[config.mk]
export PLATFORM = ihp-sg13g2
export DESIGN_NAME = uart_tx_scheduler_flat
export DESIGN_NICKNAME = d
export VERILOG_FILES = /design/src/rtl/uart_tx_scheduler_pkg.sv /design/src/rtl/uart_tx_scheduler_if.sv /design/src/rtl/uart_tx_scheduler_rr_arbiter.sv /design/src/rtl/uart_tx_scheduler.sv /design/src/flat_wrapper.sv
export SDC_FILE = /design/constraint.sdc
export NUM_CORES = 1
export LEC_CHECK = 0
export BUFFER_PORTS_ARGS = -buffer_cell sg13g2_buf_2
export CAP_MARGIN = 20
export CORE_ASPECT_RATIO = 1.4
export CORE_MARGIN = 18
export CORE_UTILIZATION = 40
export CTS_CLUSTER_DIAMETER = 30
export DETAILED_ROUTE_END_ITERATION = 8
export PLACE_DENSITY = 0.66
export SYNTH_ARGS = -nofsm -noshare
export SYNTH_HDL_FRONTEND = slang
export SYNTH_SLANG_ARGS = --single-unit
[constraint.sdc]
create_clock -name PCLK -period 1.28 [get_ports PCLK]
set_input_delay 0.256 -clock PCLK [delete_from_list [all_inputs] [get_ports PCLK]]
set_output_delay 0.256 -clock PCLK [all_outputs]
set_load 0.01 [all_outputs]
[src/rtl/uart_tx_scheduler_pkg.sv]
// Shared types and sizing helpers for the UART TX scheduler.
// The state encoding is exposed on the debug port, so keep it stable.
package uart_sched_pkg;

    typedef enum logic [2:0] {
        ST_IDLE   = 3'd0,
        ST_ARB    = 3'd1,
        ST_LAUNCH = 3'd2,
        ST_START  = 3'd3,
        ST_WAIT   = 3'd4,
        ST_GAP    = 3'd5
    } sched_state_e;

    localparam int DEFAULT_NUM_REQ        = 4;
    localparam int DEFAULT_GAP_CYCLES     = 16;
    localparam int DEFAULT_TIMEOUT_CYCLES = 200000;

    // Bits needed to hold any value in 0..max_val (never less than 1).
    function automatic int cnt_width(input int max_val);
        return (max_val <= 1) ? 1 : $clog2(max_val + 1);
    endfunction

    localparam int RR_PTR_W  = cnt_width(DEFAULT_NUM_REQ - 1);
    localparam int GAP_CNT_W = cnt_width(DEFAULT_GAP_CYCLES);
    localparam int WDOG_W    = cnt_width(DEFAULT_TIMEOUT_CYCLES);

endpackage

[src/rtl/uart_tx_scheduler_if.sv]
// Requester-fabric and UART-TX handshake bundle seen by the scheduler.
// Handshake: a requester byte transfers in any cycle where req_valid[i] and
// req_ready[i] are both high; req_valid/data/last must hold until then.
interface uart_tx_scheduler_if #(
    parameter int NUM_REQ    = 4,
    parameter int DATA_WIDTH = 8
);
    logic [NUM_REQ-1:0]            req_valid;
    logic [NUM_REQ*DATA_WIDTH-1:0] req_data;
    logic [NUM_REQ-1:0]            req_last;
    logic [NUM_REQ-1:0]            req_ready;
    logic [NUM_REQ-1:0]            grant;
    logic                          tx_start;
    logic [DATA_WIDTH-1:0]         tx_data;
    logic                          tx_busy;
    logic                          tx_done;
    logic                          tx_rst;

    modport master (
        input  req_valid, req_data, req_last, tx_busy, tx_done,
        output req_ready, grant, tx_start, tx_data, tx_rst
    );

    modport slave (
        output req_valid, req_data, req_last, tx_busy, tx_done,
        input  req_ready, grant, tx_start, tx_data, tx_rst
    );
endinterface

[src/rtl/uart_tx_scheduler_rr_arbiter.sv]
// Combinational round-robin pick: first set request at or above rr_ptr,
// otherwise the lowest set request (wrap-around).
module rr_arbiter #(
    parameter int NUM_REQ = 4,
    parameter int PTR_W   = 2
) (
    input  logic [NUM_REQ-1:0] req,
    input  logic [PTR_W-1:0]   rr_ptr,
    output logic [NUM_REQ-1:0] winner
);
    logic [NUM_REQ-1:0] hi_pick;
    logic [NUM_REQ-1:0] lo_pick;
    logic               hi_found;
    logic               lo_found;

    always_comb begin
        hi_pick  = '0;
        lo_pick  = '0;
        hi_found = 1'b0;
        lo_found = 1'b0;
        for (int i = 0; i < NUM_REQ; i++) begin
            if (req[i] && !lo_found) begin
                lo_pick[i] = 1'b1;
                lo_found   = 1'b1;
            end
            if (req[i] && (i >= int'(rr_ptr)) && !hi_found) begin
                hi_pick[i] = 1'b1;
                hi_found   = 1'b1;
            end
        end
        winner = hi_found ? hi_pick : lo_pick;
    end
endmodule

[src/rtl/uart_tx_scheduler.sv]
// Shares one UART transmitter between NUM_REQ requesters: burst-level
// round-robin, start/done handshake, inter-frame gap and a TX watchdog.
module uart_tx_scheduler
    import uart_sched_pkg::*;
#(
    parameter int NUM_REQ        = DEFAULT_NUM_REQ,
    parameter int DATA_WIDTH     = 8,
    parameter int BURST_MAX      = 4,
    parameter int GAP_CYCLES     = DEFAULT_GAP_CYCLES,
    parameter int TIMEOUT_CYCLES = DEFAULT_TIMEOUT_CYCLES
) (
    input  logic                   PCLK,
    input  logic                   PRESET,
    input  logic                   enable,
    input  logic                   err_clr,
    uart_tx_scheduler_if.master    bus,
    output logic                   timeout_err,
    output logic [15:0]            frames_sent,
    output sched_state_e           state_dbg
);
    localparam int PTR_W   = cnt_width(NUM_REQ - 1);
    localparam int BURST_W = cnt_width(BURST_MAX);
    localparam int GAP_W   = cnt_width(GAP_CYCLES);
    localparam int WD_W    = cnt_width(TIMEOUT_CYCLES);

    sched_state_e          state_q, state_d;
    logic [NUM_REQ-1:0]    grant_q, grant_d;
    logic [PTR_W-1:0]      rr_ptr_q, rr_ptr_d;
    logic [BURST_W-1:0]    burst_q, burst_d;
    logic [GAP_W-1:0]      gap_q, gap_d;
    logic [WD_W-1:0]       wdog_q, wdog_d;
    logic [DATA_WIDTH-1:0] tx_data_q, tx_data_d;
    logic                  last_q, last_d;
    logic                  tx_start_q, tx_start_d;
    logic                  tx_rst_q, tx_rst_d;
    logic                  err_q, err_d;
    logic [15:0]           frames_q, frames_d;

    logic [NUM_REQ-1:0]    arb_winner;
    logic [PTR_W-1:0]      g_idx;
    logic [PTR_W-1:0]      next_ptr;
    logic [DATA_WIDTH-1:0] sel_data;
    logic                  sel_valid;
    logic                  sel_last;
    logic                  gap_over;

    rr_arbiter #(.NUM_REQ(NUM_REQ), .PTR_W(PTR_W)) u_arb (
        .req    (bus.req_valid),
        .rr_ptr (rr_ptr_q),
        .winner (arb_winner)
    );

    // Decode of the current owner: index, successor pointer and its byte.
    always_comb begin
        g_idx    = '0;
        sel_data = '0;
        for (int i = 0; i < NUM_REQ; i++) begin
            if (grant_q[i]) begin
                g_idx    = PTR_W'(i);
                sel_data = bus.req_data[i*DATA_WIDTH +: DATA_WIDTH];
            end
        end
        next_ptr  = (g_idx == PTR_W'(NUM_REQ - 1)) ? '0 : g_idx + PTR_W'(1);
        sel_valid = |(bus.req_valid & grant_q);
        sel_last  = |(bus.req_last & grant_q);
        gap_over  = (GAP_CYCLES == 0) || (gap_q == GAP_W'(GAP_CYCLES - 1));
    end

    always_comb begin
        state_d    = state_q;
        grant_d    = grant_q;
        rr_ptr_d   = rr_ptr_q;
        burst_d    = burst_q;
        gap_d      = gap_q;
        wdog_d     = wdog_q;
        tx_data_d  = tx_data_q;
        last_d     = last_q;
        tx_start_d = 1'b0;
        tx_rst_d   = 1'b0;
        err_d      = err_clr ? 1'b0 : err_q;
        frames_d   = frames_q;

        case (state_q)
            ST_IDLE: begin
                if (enable) state_d = ST_ARB;
            end
            ST_ARB: begin
                if (!enable) begin
                    state_d = ST_IDLE;
                end else if (|arb_winner) begin
                    grant_d = arb_winner;
                    burst_d = '0;
                    state_d = ST_LAUNCH;
                end
            end
            ST_LAUNCH: begin
                if (!enable) begin
                    grant_d  = '0;
                    rr_ptr_d = next_ptr;
                    state_d  = ST_IDLE;
                end else if (sel_valid) begin
                    tx_data_d = sel_data;
                    last_d    = sel_last;
                    burst_d   = burst_q + BURST_W'(1);
                    wdog_d    = '0;
                    // Skip START when the transmitter is already free so
                    // tx_start lines up with tx_data on the next cycle.
                    if (!bus.tx_busy) begin
                        tx_start_d = 1'b1;
                        state_d    = ST_WAIT;
                    end else begin
                        state_d = ST_START;
                    end
                end else if (burst_q != '0) begin
                    grant_d  = '0;
                    rr_ptr_d = next_ptr;
                    state_d  = ST_ARB;
                end
            end
            ST_START: begin
                if (!bus.tx_busy) begin
                    tx_start_d = 1'b1;
                    wdog_d     = '0;
                    state_d    = ST_WAIT;
                end
            end
            ST_WAIT: begin
                wdog_d = wdog_q + WD_W'(1);
                if (bus.tx_done) begin
                    frames_d = frames_q + 16'd1;
                    gap_d    = '0;
                    state_d  = ST_GAP;
                end else if (wdog_q == WD_W'(TIMEOUT_CYCLES - 1)) begin
                    tx_rst_d = 1'b1;
                    err_d    = 1'b1;
                    grant_d  = '0;
                    rr_ptr_d = next_ptr;
                    gap_d    = '0;
                    state_d  = ST_GAP;
                end
            end
            ST_GAP: begin
                gap_d = gap_q + GAP_W'(1);
                if (gap_over) begin
                    // A zero grant here means the burst was aborted by the watchdog.
                    if ((grant_q != '0) && !last_q &&
                        (burst_q < BURST_W'(BURST_MAX)) && enable) begin
                        state_d = ST_LAUNCH;
                    end else begin
                        if (grant_q != '0) begin
                            grant_d  = '0;
                            rr_ptr_d = next_ptr;
                        end
                        state_d = enable ? ST_ARB : ST_IDLE;
                    end
                end
            end
            default: state_d = ST_IDLE;
        endcase
    end

    always_ff @(posedge PCLK) begin
        if (PRESET) begin
            state_q    <= ST_IDLE;
            grant_q    <= '0;
            rr_ptr_q   <= '0;
            burst_q    <= '0;
            gap_q      <= '0;
            wdog_q     <= '0;
            tx_data_q  <= '0;
            last_q     <= 1'b0;
            tx_start_q <= 1'b0;
            tx_rst_q   <= 1'b0;
            err_q      <= 1'b0;
            frames_q   <= '0;
        end else begin
            state_q    <= state_d;
            grant_q    <= grant_d;
            rr_ptr_q   <= rr_ptr_d;
            burst_q    <= burst_d;
            gap_q      <= gap_d;
            wdog_q     <= wdog_d;
            tx_data_q  <= tx_data_d;
            last_q     <= last_d;
            tx_start_q <= tx_start_d;
            tx_rst_q   <= tx_rst_d;
            err_q      <= err_d;
            frames_q   <= frames_d;
        end
    end

    assign bus.req_ready = (state_q == ST_LAUNCH && enable) ? grant_q : '0;
    assign bus.grant     = grant_q;
    assign bus.tx_start  = tx_start_q;
    assign bus.tx_data   = tx_data_q;
    assign bus.tx_rst    = tx_rst_q;
    assign timeout_err   = err_q;
    assign frames_sent   = frames_q;
    assign state_dbg     = state_q;
endmodule

[src/flat_wrapper.sv]
// flat-port wrapper written by rule: the top's interface ports become plain ports
module uart_tx_scheduler_flat import uart_sched_pkg::*;
#(
    parameter int NUM_REQ        = DEFAULT_NUM_REQ,
    parameter int DATA_WIDTH     = 8,
    parameter int BURST_MAX      = 4,
    parameter int GAP_CYCLES     = DEFAULT_GAP_CYCLES,
    parameter int TIMEOUT_CYCLES = DEFAULT_TIMEOUT_CYCLES
)
  (PCLK, PRESET, enable, err_clr, timeout_err, frames_sent, state_dbg, bus_req_valid, bus_req_data, bus_req_last, bus_tx_busy, bus_tx_done, bus_req_ready, bus_grant, bus_tx_start, bus_tx_data, bus_tx_rst);
  uart_tx_scheduler_if #(.NUM_REQ(NUM_REQ), .DATA_WIDTH(DATA_WIDTH)) bus_i ();
  input  logic PCLK;
  input  logic PRESET;
  input  logic enable;
  input  logic err_clr;
  output logic timeout_err;
  output logic [15:0] frames_sent;
  output sched_state_e state_dbg;
  input wire logic [$bits(bus_i.req_valid)-1:0] bus_req_valid;
  input wire logic [$bits(bus_i.req_data)-1:0] bus_req_data;
  input wire logic [$bits(bus_i.req_last)-1:0] bus_req_last;
  input wire logic [$bits(bus_i.tx_busy)-1:0] bus_tx_busy;
  input wire logic [$bits(bus_i.tx_done)-1:0] bus_tx_done;
  output wire logic [$bits(bus_i.req_ready)-1:0] bus_req_ready;
  output wire logic [$bits(bus_i.grant)-1:0] bus_grant;
  output wire logic [$bits(bus_i.tx_start)-1:0] bus_tx_start;
  output wire logic [$bits(bus_i.tx_data)-1:0] bus_tx_data;
  output wire logic [$bits(bus_i.tx_rst)-1:0] bus_tx_rst;
  assign bus_i.req_valid = bus_req_valid;
  assign bus_i.req_data = bus_req_data;
  assign bus_i.req_last = bus_req_last;
  assign bus_i.tx_busy = bus_tx_busy;
  assign bus_i.tx_done = bus_tx_done;
  assign bus_req_ready = bus_i.req_ready;
  assign bus_grant = bus_i.grant;
  assign bus_tx_start = bus_i.tx_start;
  assign bus_tx_data = bus_i.tx_data;
  assign bus_tx_rst = bus_i.tx_rst;
  uart_tx_scheduler #(.NUM_REQ(NUM_REQ), .DATA_WIDTH(DATA_WIDTH), .BURST_MAX(BURST_MAX), .GAP_CYCLES(GAP_CYCLES), .TIMEOUT_CYCLES(TIMEOUT_CYCLES)) u_core (.PCLK(PCLK), .PRESET(PRESET), .enable(enable), .err_clr(err_clr), .bus(bus_i), .timeout_err(timeout_err), .frames_sent(frames_sent), .state_dbg(state_dbg));
endmodule
## Word-level counts from Yosys, hierarchy flattened

Cells that the tools add are included.

| word-level totals | value |
|---|---|
| register bits | 63 |
| input bits | 46 |
| output and inout bits | 38 |
| logic and storage cells | 166 |

| operators by class | value |
|---|---|
| add/sub/neg operators | 5 |
| $lt $le $gt $ge | 4 |
| equality and inequality tests | 24 |
| multiplexer cells | 78 |
| bitwise gates (word level) | 3 |
| reduce and logical (&&, ||, !) cells | 40 |

Operator list:

| operator | count |
|---|---|
| $mux W18 | 3 |
| $pmux W18 S3 | 1 |
| $mux W3 | 16 |
| $mux W4 | 12 |
| $mux W8 | 4 |
| $mux W1 | 23 |
| $mux W2 | 11 |
| $add A18 B1 Y18 const B | 1 |
| $eq A18 B18 Y1 const B | 1 |
| $pmux W3 S6 | 1 |
| $add A16 B1 Y16 const B | 1 |
| $pmux W4 S4 | 1 |
| $logic_and A1 B1 Y1 | 13 |
| $ne A2 B2 Y1 const B | 6 |
| $reduce_or A4 Y1 | 3 |
| $mux W5 | 2 |
| $ne A2 B1 Y1 const B | 5 |
| $pmux W5 S2 | 1 |
| $reduce_and A10 Y1 | 1 |
| $ne A3 B2 Y1 const B | 3 |
| $reduce_bool A3 Y1 | 3 |
| $and A4 B4 Y4 | 2 |
| $reduce_and A8 Y1 | 1 |
| $reduce_bool A4 Y1 | 2 |
| 26 further kinds | 37 |

## Depth between registers and ports, before layout

| logic depth | value |
|---|---|
| word-level depth | 17 |
| gate-level depth with buffers | 9 |
| depth with buffers taken out | 6 |

## Modules after synthesis

Synthesis repeated with hierarchy kept, for this count alone.

| unflattened totals | value |
|---|---|
| cells, all modules | 533 |
| area total of the unflattened synthesis | 7600.1 um^2 |

Modules (own cells, without submodules):

| module | instances | cells an instance | area each (um^2) | sequential area each (um^2) |
|---|---|---|---|---|
| uart_tx_scheduler | 1 | 510 | 7398.7 | 3086.3 |
| rr_arbiter | 1 | 23 | 201.4 | 0.0 |

## Worst setup path before layout

Ideal clock, no wire load.

| path | value |
|---|---|
| path kind | register -> register |
| start | reg u_core.state_q[1], in the netlist u_core.state_dbg[1] |
| end | reg u_core.frames_q[15], in the netlist u_core.frames_sent[15] |
| setup time | 0.120 ns |
| data arrival time | 1.289 ns |
| data required time | 1.160 ns |
| path slack | -0.130 ns |
| cell stages (with the launch flop) | 9 |
| buffers on the path | 2 |
| clock period less this slack | 1.410 ns |
| cells stage by stage | dfrbpq_1 > buf_16 > nand2b_2 > nor4_2 > and4_1 > buf_8 > nand4_1 > xor2_1 > nor2_2 |

| between the ends | value |
|---|---|
| word-level cells in the longest chain between the ends | 2 |

RTL lines:

| what | RTL line | source |
|---|---|---|
| from (decl) | uart_tx_scheduler.sv:26 | `sched_state_e state_q, state_d;` |
| from (signal assigned) | uart_tx_scheduler.sv:177 | `state_q <= state_d;` |
| $eq A3 B3 Y1 | uart_tx_scheduler.sv:83 | `case (state_q)` |
| $reduce_and A2 Y1 (no source line) | - |  |
| to (signal assigned) | uart_tx_scheduler.sv:188 | `frames_q <= frames_d;` |
| to (decl) | uart_tx_scheduler.sv:37 | `logic [15:0] frames_q, frames_d;` |

No other way between the ends.
A chain may end at the register's enable or synchronous reset.

## Worst setup path after layout

| path | value |
|---|---|
| start | reg u_core.wdog_q[2] |
| end | reg u_core.state_q[2], in the netlist u_core.state_dbg[2] |

| between the ends | value |
|---|---|
| word-level cells in the longest chain between the ends | 3 |

RTL lines:

| what | RTL line | source |
|---|---|---|
| from (decl) | uart_tx_scheduler.sv:31 | `logic [WD_W-1:0] wdog_q, wdog_d;` |
| from (signal assigned) | uart_tx_scheduler.sv:182 | `wdog_q <= wdog_d;` |
| $eq A18 B18 Y1 | uart_tx_scheduler.sv:133 | `end else if (wdog_q == WD_W'(TIMEOUT_CYCLES - 1)) begin` |
| $ne A3 B2 Y1 (no source line) | - |  |
| $reduce_and A6 Y1 (no source line) | - |  |

No other way between the ends.

==> results.toml <==
[power_and_ir_drop]
p_sw_frac = 0.210
p_clk_frac = 0.409
irDropWorstVdd_mv = 11.2
switchingPower_w = 0.00140
p_leak_nw = 498
p_int_w = 0.00527
p_comb_frac = 0.164
p_per_area_mw_per_mm2 = 711
p_seq_frac = 0.427

[synthesis]
ys_ff_latch = 63
ys_seq_area_frac = 0.457
synth.distinct_cells = 35
synthCells = 439
ys_warn_count = 1
syn_avg_cell_area_um2 = 15.4
synth-main-ff-cell = "dfrbpq_1"
synthesis.area_mm2 = 0.00675

[floorplan]
die-area_mm2 = 0.0277
die_w_um = 146
rows = 40
ios = 84
die_h_um = 190
core-area_mm2 = 0.0165
tap_cells = 0
start_util = 0.408

[sta]
fin_setup_tns_ps = 0
fmax_ghz = 0.790
worst_slew_pin_slew_ps = 222
rsz0062_at_grt = "true"
drv_fanout = 1
fin_skew_ps = 8.13
final-setup-viol-count = 0
setup_ws_ps = 14.4
hold_viol = 0
fin_crit_ps = 1270
hold_slack_ps = 134
slew_headroom = 0.911
fin_crit_sh = 0.989
maxSlewViolCount = 0

[placement]
dp_slack_ps = -49.3
place_area_mm2 = 0.00830
dp_cells = 636
hpwl_um = 11500
port_buffers = 83
place_congestion = 0.608

[global_route]
antenna_found_initial = 0
track_usage = 0.0724
grt_overflow = 0
grt_first_pass_wirelength_um = 22600
grt_pass1_vias = 3554
grt_max_degree = 17

[critical_path]
reg2reg_slack_ps = 10
rr_worst_depth = 7
cpPeakStageDelay_ps = 210
crit_arrival_ps = 1430
crit_buf_inv = 1
r2r-start = "u_core.wdog_q[2]$_SDFFE_PP0P_"
cp-end-kind = "register"
critical_path.max_fanout = 6
crit_type = "reg2reg"
cp_top_family = "simple AND/OR/NAND/NOR gates"
slowest_stage = "or4_1"
rr_endpoint = "u_core.state_dbg[2]$_SDFFE_PP0P_"
cp_cell_sequence = "nand3_1 > or2_1 > or4_1 > a221oi_1 > buf_2 > and4_1 > nor3_1"
critPathRequiredTime_ps = 1450
worst_setup_path_start_kind = "register"

[clock_tree]
h-tree-depth = 4
clockBufferDepth = 2
cts_tree = "done"
numCtsBuffers = 17
clk_pin_slew_ps = 30
holdBufCountCts = 0
cts-root-buf = "buf_8"
cts_sinks = 63
clk_latency_ps = 300

[min_path]
min-delay-start = "PRESET"
hold_depth = 2
min_path_type = "in2reg"
min_to = "u_core.wdog_q[11]$_SDFFE_PP0P_"

[run]
maxCapViolations = 0

[route]
wl_per_cell_um = 21.0
dr.pass1.iters = 4
vias = 3669
antenna_left = 0
drt_wl_total_um = 14300
vias_per_cell = 5.40
drc = 0
dr.first_iter.drc_count = 316

[finish]
diodes = 0
fin_area_mm2 = 0.00938
final_common_cell = "buf_2"
drive_above_1_share = 0.226
mostFrequentLayoutCells = "buf_2, buf_1, nor2_1, tiehi, dfrbpq_1"
area_delta_synth_final_pct = 38.9
layout.nets = 713
final_cells = 680

[status]
violations = "max-fanout violations"
status = "complete, but fails checks"
## cells in the mapped netlist, types with 6 or more instances
| library cell | instances | area (um^2) |
|---|---|---|
| inv_1 | 17 | 92.5 |
| buf_1 | 18 | 131 |
| or4_1 | 6 | 87.1 |
| buf_2 | 9 | 81.6 |
| nand2_1 | 24 | 174 |
| a22oi_1 | 25 | 271 |
| nand3_1 | 13 | 118 |
| dfrbpq_1 | 63 | 3090 |
| nor2_1 | 82 | 595 |
| xor2_1 | 13 | 189 |
| nor3_1 | 24 | 218 |
| o21ai_1 | 25 | 227 |
| and2_1 | 8 | 72.6 |
| nand2b_1 | 8 | 72.6 |
| a21oi_1 | 18 | 163 |
| nor4_1 | 8 | 87.1 |
| nand4_1 | 9 | 98.0 |
| xnor2_1 | 21 | 305 |
| nor2b_1 | 7 | 63.5 |
| a21o_1 | 8 | 102 |
## final cells by class
cell class	count	area [um^2]
tie	63	457
sequential	63	3100
multi-input combinational	327	3320
clock buffer	31	851
inverter	17	92.5
clock inverter	1	5.44
timing repair buffer	178	1550
fill	940	7170
## flip-flops by register name, indices dropped and copies added (netlist names)
name and count:
u_core.burst_q 3, u_core.bus.tx_data 8, u_core.frames_sent 16, u_core.wdog_q 18, u_core.last_q 1, u_core.rr_ptr_q 2
u_core.bus.tx_rst 1, u_core.bus.grant 4, u_core.state_dbg 3, u_core.gap_q 5, u_core.timeout_err 1, u_core.bus.tx_start 1
## power by group through the flow
stage / Sequential (W) / Clock (W) / Combinational [W]
3_3_place_gp: 0.00287 / 0 / 0.00102
2_1_floorplan: 0.00286 / 0 / 0.000695
5_1_grt: 0.00285 / 0.00287 / 0.00121
4_1_cts: 0.00285 / 0.00277 / 0.00104
6_report: 0.00285 / 0.00273 / 0.00109
3_5_place_dp: 0.00287 / 0 / 0.00103
## through the flow
step / utilization / power, W
4_1_cts: 0.556 / 0.00666
2_1_floorplan: - / 0.00356
3_5_place_dp: 0.501 / 0.00391
5_1_grt: 0.567 / 0.00693
3_3_place_gp: 0.501 / 0.00389
6_report: 0.567 / 0.00667
## cell families after synthesis
family / after synthesis / share of synthesized area
AOI/OAI and AO/OA: 79 / 0.119
xor gates and xnor gates: 34 / 0.0731
buffers and inverters: 48 / 0.0642
DFF: 63 / 0.457
other: 1 / 0.00107
and+or+nand+nor: 214 / 0.285
## per-layer routing
layer | GRT usage | vias to the layer above | wire length [um] | share of wire
Metal2 | 0.199 | 1591 | 7640 | 0.53
Metal5 | 0 | - | 0 | 0
Metal4 | 0.000838 | 0 | 947 | 0.066
Metal1 | - | 1966 | - | -
Metal3 | 0.102 | 112 | 5720 | 0.40
## worst max path at each step
stage / cells after the start / startpoint / end / slack [ps]
global placement: 7 / bus_req_valid[0] / u_core.bus.grant[0]$_SDFFE_PP0P_ / -20
CTS: 7 / u_core.wdog_q[1]$_SDFFE_PP0P_ / u_core.state_dbg[2]$_SDFFE_PP0P_ / -8
global route: 7 / u_core.wdog_q[5]$_SDFFE_PP0P_ / u_core.state_dbg[2]$_SDFFE_PP0P_ / -60
floorplan: 7 / bus_tx_done / u_core.frames_sent[15]$_SDFFE_PP0P_ / -80
finish: 7 / u_core.wdog_q[2]$_SDFFE_PP0P_ / u_core.state_dbg[2]$_SDFFE_PP0P_ / 10
detailed placement: 9 / bus_req_valid[3] / u_core.wdog_q[2]$_SDFFE_PP0P_ / -50
## repair_timing
action | 4_1_cts | 5_1_grt
setup endpoints to repair | 7 | 40
pin swaps | 7 | 10
resized for setup | 4 | 23
setup buffers | 5 | 7
Power figures use the tool's default switching activity.
